### config.mk
export PLATFORM = asap7
export DESIGN_NAME = io_ports
export DESIGN_NICKNAME = d
export VERILOG_FILES = /design/src/rtl/tiny16_pkg.sv /design/src/rtl/io_sync.sv /design/src/rtl/io_ports.sv
export SDC_FILE = /design/constraint.sdc
export NUM_CORES = 1
export LEC_CHECK = 0
export ABC_AREA = 1
export BUFFER_PORTS_ARGS = -buffer_cell BUFx2_ASAP7_75t_R
export CAP_MARGIN = 20
export CORE_ASPECT_RATIO = 1.25
export CORE_MARGIN = 1
export CORE_UTILIZATION = 30
export CORNER = BC
export DETAILED_ROUTE_END_ITERATION = 8
export SYNTH_ARGS = -nofsm -noshare
export SYNTH_HDL_FRONTEND = slang
export SYNTH_SLANG_ARGS = --single-unit
### constraint.sdc
# times in ps, capacitances in fF
create_clock -name clk -period 440 [get_ports clk]
set_input_delay 22 -clock clk [delete_from_list [all_inputs] [get_ports clk]]
set_output_delay 22 -clock clk [all_outputs]
set_load 10 [all_outputs]
### src/rtl/tiny16_pkg.sv
`default_nettype none
// ============================================================================
// tiny16_pkg : shared register-map helpers for tiny16 peripherals
// Rev 1.0
// ============================================================================
package tiny16_pkg;

    function automatic int out_base();
        return 0;
    endfunction

    function automatic int in_base(input int n_out);
        return n_out;
    endfunction

    function automatic int status_addr(input int n_out, input int n_in);
        return n_out + n_in;
    endfunction

    function automatic int mask_addr(input int n_out, input int n_in);
        return n_out + n_in + 1;
    endfunction

endpackage
`default_nettype wire

### src/rtl/io_sync.sv
`default_nettype none
// ============================================================================
// io_sync : 2-flop pin synchronizer plus history stage with change detect
// Rev 1.0
// ============================================================================
module io_sync #(
    parameter int WIDTH = 8
) (
    input  logic             clk,
    input  logic             rst,
    input  logic [WIDTH-1:0] pins,
    output logic [WIDTH-1:0] sync,
    output logic             change
);

    logic [WIDTH-1:0] meta;
    logic [WIDTH-1:0] stage2;
    logic [WIDTH-1:0] hist;

    always_ff @(posedge clk or posedge rst) begin
        if (rst) begin
            meta   <= '0;
            stage2 <= '0;
            hist   <= '0;
        end else begin
            meta   <= pins;
            stage2 <= meta;
            hist   <= stage2;
        end
    end

    assign sync   = stage2;
    assign change = |(stage2 ^ hist);

endmodule
`default_nettype wire

### src/rtl/io_ports.sv
`default_nettype none
// ============================================================================
// io_ports : bus-mapped output/input pin ports with change-flag interrupt
// Rev 1.0
// ============================================================================
module io_ports
    import tiny16_pkg::*;
#(
    parameter int DATA_W = 16,
    parameter int PORT_W = 8,
    parameter int N_OUT  = 2,
    parameter int N_IN   = 2
) (
    input  logic                    clk,
    input  logic                    rst,
    input  logic                    addr_en,
    input  logic                    in_en,
    input  logic                    out_en,
    input  logic [DATA_W-1:0]       in,
    output logic [DATA_W-1:0]       out,
    input  logic [N_IN*PORT_W-1:0]  pins_in,
    output logic [N_OUT*PORT_W-1:0] pins_out,
    output logic                    irq
);

    localparam int OUT_BASE = out_base();
    localparam int IN_BASE  = in_base(N_OUT);
    localparam logic [DATA_W-1:0] STATUS_ADDR = DATA_W'(status_addr(N_OUT, N_IN));
    localparam logic [DATA_W-1:0] MASK_ADDR   = DATA_W'(mask_addr(N_OUT, N_IN));

    logic [DATA_W-1:0]            addr;
    logic [N_OUT-1:0][PORT_W-1:0] out_q;
    logic [N_IN-1:0][PORT_W-1:0]  in_sync;
    logic [N_IN-1:0]              in_change;
    logic [N_IN-1:0]              status;
    logic [N_IN-1:0]              mask;
    logic [N_IN-1:0]              status_clr;
    logic [DATA_W-1:0]            rd_data;

    for (genvar k = 0; k < N_IN; k++) begin : g_in_sync
        io_sync #(.WIDTH(PORT_W)) u_sync (
            .clk    (clk),
            .rst    (rst),
            .pins   (pins_in[k*PORT_W +: PORT_W]),
            .sync   (in_sync[k]),
            .change (in_change[k])
        );
    end

    assign status_clr = (in_en && addr == STATUS_ADDR) ? in[N_IN-1:0] : '0;

    // Writes decode against the address held before this edge, so an
    // address load on the same edge only affects the following access.
    always_ff @(posedge clk or posedge rst) begin
        if (rst) begin
            addr   <= '0;
            out_q  <= '0;
            status <= '0;
            mask   <= '0;
            irq    <= 1'b0;
        end else begin
            for (int k = 0; k < N_OUT; k++) begin
                if (in_en && addr == DATA_W'(OUT_BASE + k)) begin
                    out_q[k] <= in[PORT_W-1:0];
                end
            end
            if (in_en && addr == MASK_ADDR) begin
                mask <= in[N_IN-1:0];
            end
            // A fresh change overrides a simultaneous clear of the same bit.
            status <= (status & ~status_clr) | in_change;
            irq    <= |(status & mask);
            if (addr_en) begin
                addr <= in;
            end
        end
    end

    always_comb begin
        rd_data = '0;
        for (int k = 0; k < N_OUT; k++) begin
            if (addr == DATA_W'(OUT_BASE + k)) begin
                rd_data = DATA_W'(out_q[k]);
            end
        end
        for (int k = 0; k < N_IN; k++) begin
            if (addr == DATA_W'(IN_BASE + k)) begin
                rd_data = DATA_W'(in_sync[k]);
            end
        end
        if (addr == STATUS_ADDR) begin
            rd_data = DATA_W'(status);
        end
        if (addr == MASK_ADDR) begin
            rd_data = DATA_W'(mask);
        end
    end

    assign out      = out_en ? rd_data : '0;
    assign pins_out = out_q;

endmodule
`default_nettype wire

==> impl_metrics.json, run 1 <==
{
  "status": "complete, no violations",
  "grt_start_max_net_pins": 60,
  "fmax_mhz": 3556,
  "power.total_mw": 0.5079,
  "ys_warn_count": 1,
  "drt_drc_violations_left": 0,
  "vias_per_cell": 5.238,
  "cts-htree-levels": 3,
  "final_util": 0.4084,
  "min_period_ps": 281.2,
  "drtIter0Drc": 78,
  "critPathLaunchType": "flop",
  "start_util": 0.3065,
  "synth_commonest_cells": "DFFASRHQNx1, INVx1, NOR2x1",
  "clock_path_buffers": 2,
  "slew_violations": 0,
  "die_y_um": 17.11,
  "async_flop_share": 1.000,
  "layout-drive-gt1-share": 0.3247,
  "synthTopCellsByArea": "DFFASRHQNx1, NOR2x1, NAND2x1, INVx1, AO21x1",
  "ant_nets": 0,
  "path_max_fanout": 8,
  "fill_cells": 911,
  "worstPathRequired_ps": 418,
  "ys.flop_type": "DFFASRHQNx1",
  "period_share": 0.6391,
  "finClkSkew_ps": 2.981,
  "grt_pass1_vias": 3560,
  "synth.most_common_cell": "DFFASRHQNx1",
  "die_area_um2": 241.1,
  "stdcell_count": 692,
  "cp.arrival_ps": 259,
  "syn_area_um2": 54.81,
  "p_per_area_nw_per_um2": 6955,
  "ys_seq_area_frac": 0.5879,
  "core_area_um2": 178.8,
  "synth_top_area_cell": "DFFASRHQNx1",
  "setup_ws_ps": 158.8,
  "cts_made_buffers": 9,
  "synth.avg_cell_area_um2": 0.1584,
  "clock-sinks": 85,
  "wire_per_inst_um": 1.500,
  "antenna_cells": 0,
  "p_leak_nw": 32.61,
  "cts_tree": "built",
  "maxSlewHeadroom": 0.2648,
  "tightestPinTransition_ps": 235.3,
  "worst-setup-path-type": "reg -> out",
  "rows": 55,
  "finalSetupViolations": 0,
  "yosysTopAreaCellShare": 0.5879,
  "hold_path_class": "in -> async",
  "pin_count": 70,
  "seqCellArea_um2": 32.22,
  "area_delta_synth_final_pct": 33.25,
  "cts.clk_slew.worst_paths_ps": 19,
  "via_count": 3625,
  "pre_cts_ws_ps": 211.7,
  "clock-root-buffer": "BUFx4",
  "fin_nets": 614,
  "synth_cell_types": 23,
  "syn_inst": 346,
  "die_w_um": 14.09,
  "place_hpwl_um": 782.4,
  "grt_pass1_wl_mm": 1.673,
  "io_buffers": 61,
  "fin_tns_setup_ps": 0,
  "gp_congestion": 0.5211,
  "grtUsageTotal": 0.05535,
  "clk_latency_ps": 48,
  "multiInputGateArea_um2": 18.31,
  "overflow": 0,
  "finalHoldViolations": 0,
  "cp-end-kind": "output port",
  "dr.pass1.iters": 2,
  "dp_cells": 596,
  "routed_wl_mm": 1.038,
  "grt_setup_unrepaired": "false",
  "cap_violations": 0,
  "ir_drop_mv": 1.948,
  "ys_ff_latch": 85,
  "cts_setup_buffers": 0
}
[state kept, by name, indices dropped and copies added, names as in the netlist]
name and flops:
addr 16, irq 1, status 2, g_in_sync.u_sync.hist 16, g_in_sync.u_sync.meta 16, mask 2, g_in_sync.u_sync.sync 16, pins_out 16
[worst paths after layout]
| path | start | end | slack (ps) | cells past startpoint |
|---|---|---|---|---|
| max | addr[12] | out[1] | 159 | 9 |
| min | rst | g_in_sync[0].u_sync.meta[5] | 2 | 2 |
| max reg2reg | addr[1] | pins_out[15] | 228 | 6 |
| min reg2reg | g_in_sync[0].u_sync.meta[1] | g_in_sync[0].u_sync.sync[1] | 29 | 1 |
| max in group asynchronous | rst | g_in_sync[1].u_sync.meta[7] | 307 | 3 |
| min in group clk | in_en | status[0] | 4 | 4 |
[critical path, cell delays in order (launching register included)]
cell and delay [ps]:
DFFASRHQNx1 49, NAND2x1 15, NOR2x1 14, NAND2x2 20
NOR2x1 39, NAND2x1 19, NAND2x1 9, NOR2x1 10
AOI21x1 8, BUFx2 26
[cell type report]
| cell class | count | area share |
|---|---|---|
| timing repair buffer | 142 | 0.1419 |
| inverter | 70 | 0.04252 |
| multi-input combinational | 176 | 0.2507 |
| sequential | 85 | 0.4412 |
| clock inverter | 4 | 0.004791 |
| clock buffer | 12 | 0.01917 |
| tie | 93 | 0.05570 |
| tap | 110 | 0.04392 |
[cell families (layout without fill, tap and decap cells)]
group	after synthesis	count (layout)	synth area share
other cells	2	93	0.001596
buf+inv	83	228	0.07635
simple gates	103	103	0.1758
flops	85	85	0.5879
compound gates	57	57	0.1115
xor+xnor	16	16	0.04682
[what timing repair did]
item,CTS,global route
resized for setup,0,0
hold buffers,80,0
hold endpoints to repair,32,0
endpoints found under the setup margin,0,0
[layout by cell type, fill, tap and decap left out, drive strengths merged]
master / count
NAND2: 39
OR3: 2
TIEHI: 85
AO22: 1
AO21: 32
TIELO: 8
NAND3: 3
OR2: 1
AOI22: 12
OR4: 4
INV: 74
BUF: 154
AND2: 3
OAI21: 4
XOR2: 16
NOR2: 51
DFFASRHQN: 85
AOI21: 8
[through the flow]
stage | hold WS, ps | instance area [µm²]
after floorplan | 12.03 | 58.79
after global placement | 23.07 | 65.45
after detailed placement | 23.12 | 65.45
after CTS | 1.358 | 73.03
after global routing | 2.261 | 73.03
final | 2.187 | 73.03
[report_power, final]
group / internal [mW] / leakage (nW) / switching, mW / total, mW
logic: 0.0356 / 21.5 / 0.0474 / 0.0830
clock network: 0.0833 / 1.37 / 0.102 / 0.185
registers: 0.230 / 9.76 / 0.0101 / 0.240
total: 0.349 / 32.6 / 0.159 / 0.508
[metal layers]
metal	part of all wire	GRT usage	vias up	wire length [µm]
M7	0	0	-	0
M6	0	0	0	0
M5	0.053	0.02559	0	55
M4	0.079	0.01700	53	82
M3	0.52	0.1166	168	541
M2	0.35	0.1113	1996	359
M1	-	-	1408	-
Note: power is estimated with default switching activity, not from simulation.
==> run 2, diff against run 1 <==
==> constraint.sdc (replaced) <==
# times in ps, capacitances in fF
create_clock -name clk -period 280 [get_ports clk]
set_input_delay 14 -clock clk [delete_from_list [all_inputs] [get_ports clk]]
set_output_delay 14 -clock clk [all_outputs]
set_load 10 [all_outputs]
==> run 2 against run 1 <==
The flow now finishes with violations (negative hold slack). Register-to-register slack got worse by 160 ps. Sequential power rose by 57%. Final cell count rose by 4.6%. Wire length rose by 2.8%. Die area did not move. Total power rose by 61%. Largest cell class unchanged. Clock skew rose by 1.2 ps. Core utilization rose by 1.9 points. Largest power group unchanged. Clock power rose by 61%. First-iteration DRC count fell by 21%. Combinational power rose by 75%.
==> impl_metrics.json, run 2 (same netlist as run 1, synthesis figures left out) <==
{
  "status": "finished with violations",
  "violations": "negative hold slack",
  "place_area_um2": 65.60,
  "finClkSkew_ps": 4.150,
  "period_share": 0.9587,
  "cp.arrival_ps": 254,
  "routed_wl_mm": 1.067,
  "dp_cells": 597,
  "pre_cts_ws_ps": 60.01,
  "clock-root-buffer": "BUFx4",
  "core_area_um2": 178.8,
  "clock-sinks": 85,
  "maxSlewHeadroom": 0.6038,
  "cts_tree": "built",
  "min_period_ps": 268.4,
  "antenna_cells": 0,
  "cp-end-kind": "output port",
  "ir_drop_mv": 3.690,
  "pin_count": 70,
  "drtIter0Drc": 62,
  "io_buffers": 61,
  "fin_tns_setup_ps": 0,
  "die_y_um": 17.11,
  "gp_congestion": 0.5221,
  "worstPathRequired_ps": 266,
  "crit_end": "out[0]",
  "reg2reg_depth": 6,
  "worst-setup-path-type": "reg -> out",
  "cts-htree-levels": 3,
  "grt_pass1_wl_mm": 1.755,
  "die_w_um": 14.09,
  "startpoint": "addr[4]",
  "dr.pass1.iters": 3,
  "grtUsageTotal": 0.05828,
  "grt_start_max_net_pins": 39,
  "fmax_mhz": 3725,
  "rows": 55,
  "die_area_um2": 241.1,
  "wire_per_inst_um": 1.474,
  "drt_drc_violations_left": 0,
  "via_count": 3700,
  "cts.clk_slew.worst_paths_ps": 23,
  "place_hpwl_um": 796.5,
  "layout-drive-gt1-share": 0.3648,
  "cts_made_buffers": 9,
  "vias_per_cell": 5.110,
  "final_util": 0.4269,
  "clk_latency_ps": 50,
  "path_max_fanout": 9,
  "p_per_area_nw_per_um2": 10710,
  "slew_violations": 0,
  "clock_path_buffers": 2,
  "grt_setup_unrepaired": "false",
  "area_delta_synth_final_pct": 39.29,
  "power.total_mw": 0.8172,
  "ant_nets": 0,
  "stdcell_count": 724,
  "overflow": 0,
  "tightestPinTransition_ps": 126.8,
  "final_common_cell": "BUFx2",
  "finalHoldViolations": 5,
  "cap_violations": 0,
  "finalSetupViolations": 0,
  "critPathLaunchType": "flop",
  "grt_pass1_vias": 3727,
  "fin_nets": 646,
  "setup_ws_ps": 11.56,
  "hold_path_class": "in -> async",
  "p_leak_nw": 34.32,
  "rrSetupSlack_ps": 66,
  "start_util": 0.3065,
  "whs_ps": -0.6087,
  "cts_setup_buffers": 0,
  "final_cell_mix": "BUFx2, DFFASRHQNx1, TIEHIx1, INVx1, NOR2x1",
  "final_area_um2": 76.34,
  "reg2reg_to": "pins_out[4]",
  "reg2reg_from": "addr[4]"
}
## run 2: cell count changes in the layout (fill, tap and decap cells not counted), sizes merged
cell / before / now
BUF: 154 / 184
CKINVDC: 0 / 3
INV: 74 / 73
## run 2: worst min path at each step
stage                                        endpoint  slack (ps)  depth (start not counted)
final                     g_in_sync[0].u_sync.meta[2]        -0.6                          3
after detailed placement  g_in_sync[0].u_sync.meta[6]          15                          1
after CTS                                     addr[0]         0.6                          4
after global routing                          addr[7]         0.6                          4
after global placement    g_in_sync[0].u_sync.meta[6]          15                          1
after floorplan           g_in_sync[0].u_sync.meta[0]           4                          0
## run 2: critical path, stage by stage, from the launching register on
cell and delay (ps):
DFFASRHQNx1 49, NAND2x1 18, NOR2x2 21, NAND2x1 21, NOR2x2 24, NAND2x1 17, NAND2x1 9, NOR2x1 9
AOI21x1 7, BUFx2 25
## run 2: cell type report
cell class,instances,area [µm²]
Clock buffer,10,1.152
Clock inverter,6,1.239
Fill cell,912,102.5
Inverter,70,3.106
Multi-Input combinational cell,176,18.56
Sequential cell,85,32.22
Tap cell,110,3.208
Tie cell,93,4.068
Timing Repair Buffer,174,12.79
## run 2: power by group
group          leakage [nW]  total (mW)  internal, mW  switching [mW]
logic                  23.1       0.145        0.0659          0.0786
clock network          1.41       0.297         0.119           0.177
registers              9.76       0.376         0.360          0.0159
total                  34.3       0.817         0.545           0.272
## run 2: routing by layer
metal,track usage,up-vias,wire length [µm]
M3,0.1235,166,568
M6,0,0,0
M7,0,-,0
M5,0.02643,0,52
M1,-,1471,-
M4,0.01800,54,77
M2,0.1167,2009,369
## run 2: what timing repair did
action                                 4_1_cts  5_1_grt
resized for setup                            0        4
endpoints found under the hold margin       84        1
setup endpoints to repair                    0        2
hold buffers                               110        1
==> run 3, diff against run 2 <==
==> constraint.sdc (replaced) <==
# times in ps, capacitances in fF
create_clock -name clk -period 280 [get_ports clk]
set_input_delay 56 -clock clk [delete_from_list [all_inputs] [get_ports clk]]
set_output_delay 56 -clock clk [all_outputs]
set_load 10 [all_outputs]
==> run 3 against run 2 <==
First-iteration DRC count increased by 27%. Clock skew decreased by 0.29 ps. Critical path type unchanged. Register-to-register slack got worse by 7 ps. Critical path depth unchanged. Count of clock-buffer cells in the layout increased by 2. Final area decreased by 5.7%. The run ends with negative setup slack unresolved. Sequential power about the same.
==> impl_metrics.json, run 3 (same netlist as run 1, synthesis figures left out) <==
{
  "wire_per_inst_um": 1.557,
  "fmax_mhz": 3381,
  "core_area_um2": 178.8,
  "start_util": 0.3065,
  "slew_violations": 0,
  "drt_drc_violations_left": 0,
  "routed_wl_mm": 1.006,
  "die_area_um2": 241.1,
  "overflow": 0,
  "path_max_fanout": 5,
  "via_count": 3440,
  "grt_start_max_net_pins": 38,
  "fin_nets": 568,
  "gp_congestion": 0.5410,
  "dp_cells": 598,
  "setup_ws_ps": -15.79,
  "multiInputGateArea_um2": 19.03,
  "cts-htree-levels": 3,
  "vias_per_cell": 5.325,
  "seqCellArea_um2": 32.22,
  "stdcell_count": 646,
  "grt_setup_unrepaired": "true",
  "cts.clk_slew.worst_paths_ps": 20,
  "pin_count": 70,
  "io_buffers": 61,
  "die_w_um": 14.09,
  "reg2reg_depth": 8,
  "status": "finished with violations",
  "tightestPinTransition_ps": 102.6,
  "die_y_um": 17.11,
  "clock_path_buffers": 2,
  "grt_pass1_vias": 3315,
  "cts_tree": "built",
  "fill_cells": 861,
  "period_share": 1.056,
  "clk_latency_ps": 50,
  "ir_drop_mv": 2.626,
  "worstPathRequired_ps": 224,
  "violations": "negative setup slack",
  "finalSetupViolations": 8,
  "hold_path_class": "in -> reg",
  "cap_violations": 0,
  "antenna_cells": 0,
  "cp.arrival_ps": 240,
  "finalHoldViolations": 0,
  "drtIter0Drc": 79,
  "fin_tns_setup_ps": -119.6,
  "clock-sinks": 85,
  "hold_depth": 1,
  "critPathLaunchType": "flop",
  "cp-end-kind": "output port",
  "min_period_ps": 295.8,
  "dr.pass1.iters": 3,
  "layout-drive-gt1-share": 0.2743,
  "p_per_area_nw_per_um2": 11380,
  "maxSlewHeadroom": 0.6793,
  "clock-root-buffer": "BUFx4",
  "grt_pass1_wl_mm": 1.625,
  "cts_made_buffers": 9,
  "rows": 55,
  "ant_nets": 0,
  "p_leak_nw": 33.61,
  "area_delta_synth_final_pct": 31.31,
  "place_hpwl_um": 796.1,
  "worst-setup-path-type": "reg -> out",
  "whs_ps": 4.142,
  "grtUsageTotal": 0.05450,
  "final_cell_mix": "DFFASRHQNx1, TIEHIx1, INVx1, BUFx2, NOR2x1",
  "finClkSkew_ps": 3.863
}
[run 3: critical path: stages, from the launching register on]
cell,delay (ps)
DFFASRHQNx1,53
NAND2x1,24
NOR2x1,19
NAND2x2,16
NOR2x2,17
NAND2x1,15
NAND2x1,8
NOR2x1,9
AOI21x1,9
BUFx6f,17
[run 3: what timing repair did]
action	CTS	global route
hold buffers	0	8
endpoints found under the hold margin	0	8
pin swaps	8	9
endpoints found under the setup margin	8	8
gates cloned	2	0
gates resized for setup	34	1
setup buffers	18	4
[run 3: per-layer routing]
layer	global-route usage	wire, µm	part of all wire
M4	0.02000	83	0.083
M7	0	0	0
M6	0	0	0
M3	0.1102	517	0.51
M2	0.1090	347	0.34
M5	0.02877	58	0.058
[run 3: final timing paths]
| check | from | endpoint | slack [ps] |
|---|---|---|---|
| setup / recovery | addr[3] | out[1] | -16 |
| hold / removal | pins_in[3] | g_in_sync[0].u_sync.meta[3] | 4 |
| setup reg to reg | addr[9] | pins_out[15] | 59 |
| hold reg to reg | g_in_sync[0].u_sync.meta[1] | g_in_sync[0].u_sync.sync[1] | 29 |
| max in group asynchronous | rst | g_in_sync[1].u_sync.hist[3] | 188 |
| min in group asynchronous | rst | g_in_sync[0].u_sync.meta[5] | 22 |
[run 3: cell type report]
class / count / share of cell area
sequential: 85 / 0.4477
multi-input combinational: 178 / 0.2644
timing repair buffer: 94 / 0.1100
tie: 93 / 0.05652
tap: 110 / 0.04457
inverter: 70 / 0.04335
clock buffer: 12 / 0.02168
clock inverter: 4 / 0.01175
[run 3: per-stage QoR]
stage | power, mW | util | instance area, µm² | worst slack, ps
final | 0.8190 | 0.4024 | 71.97 | -15.79
after floorplan | 0.4742 | - | 58.79 | 38.55
after global placement | 0.4922 | 0.3673 | 65.68 | 25.82
after detailed placement | 0.4931 | 0.3673 | 65.68 | 24.95
after CTS | 0.8212 | 0.3969 | 70.98 | -19.28
after global routing | 0.8478 | 0.4024 | 71.97 | -28.22
[run 3: power by group]
group          internal (mW)  leakage (nW)  switching [mW]  total (mW)
Combinational         0.0497          22.2          0.0743       0.124
Clock                  0.153          1.63           0.167       0.320
Sequential             0.360          9.76          0.0146       0.375
Total                  0.563          33.6           0.256       0.819
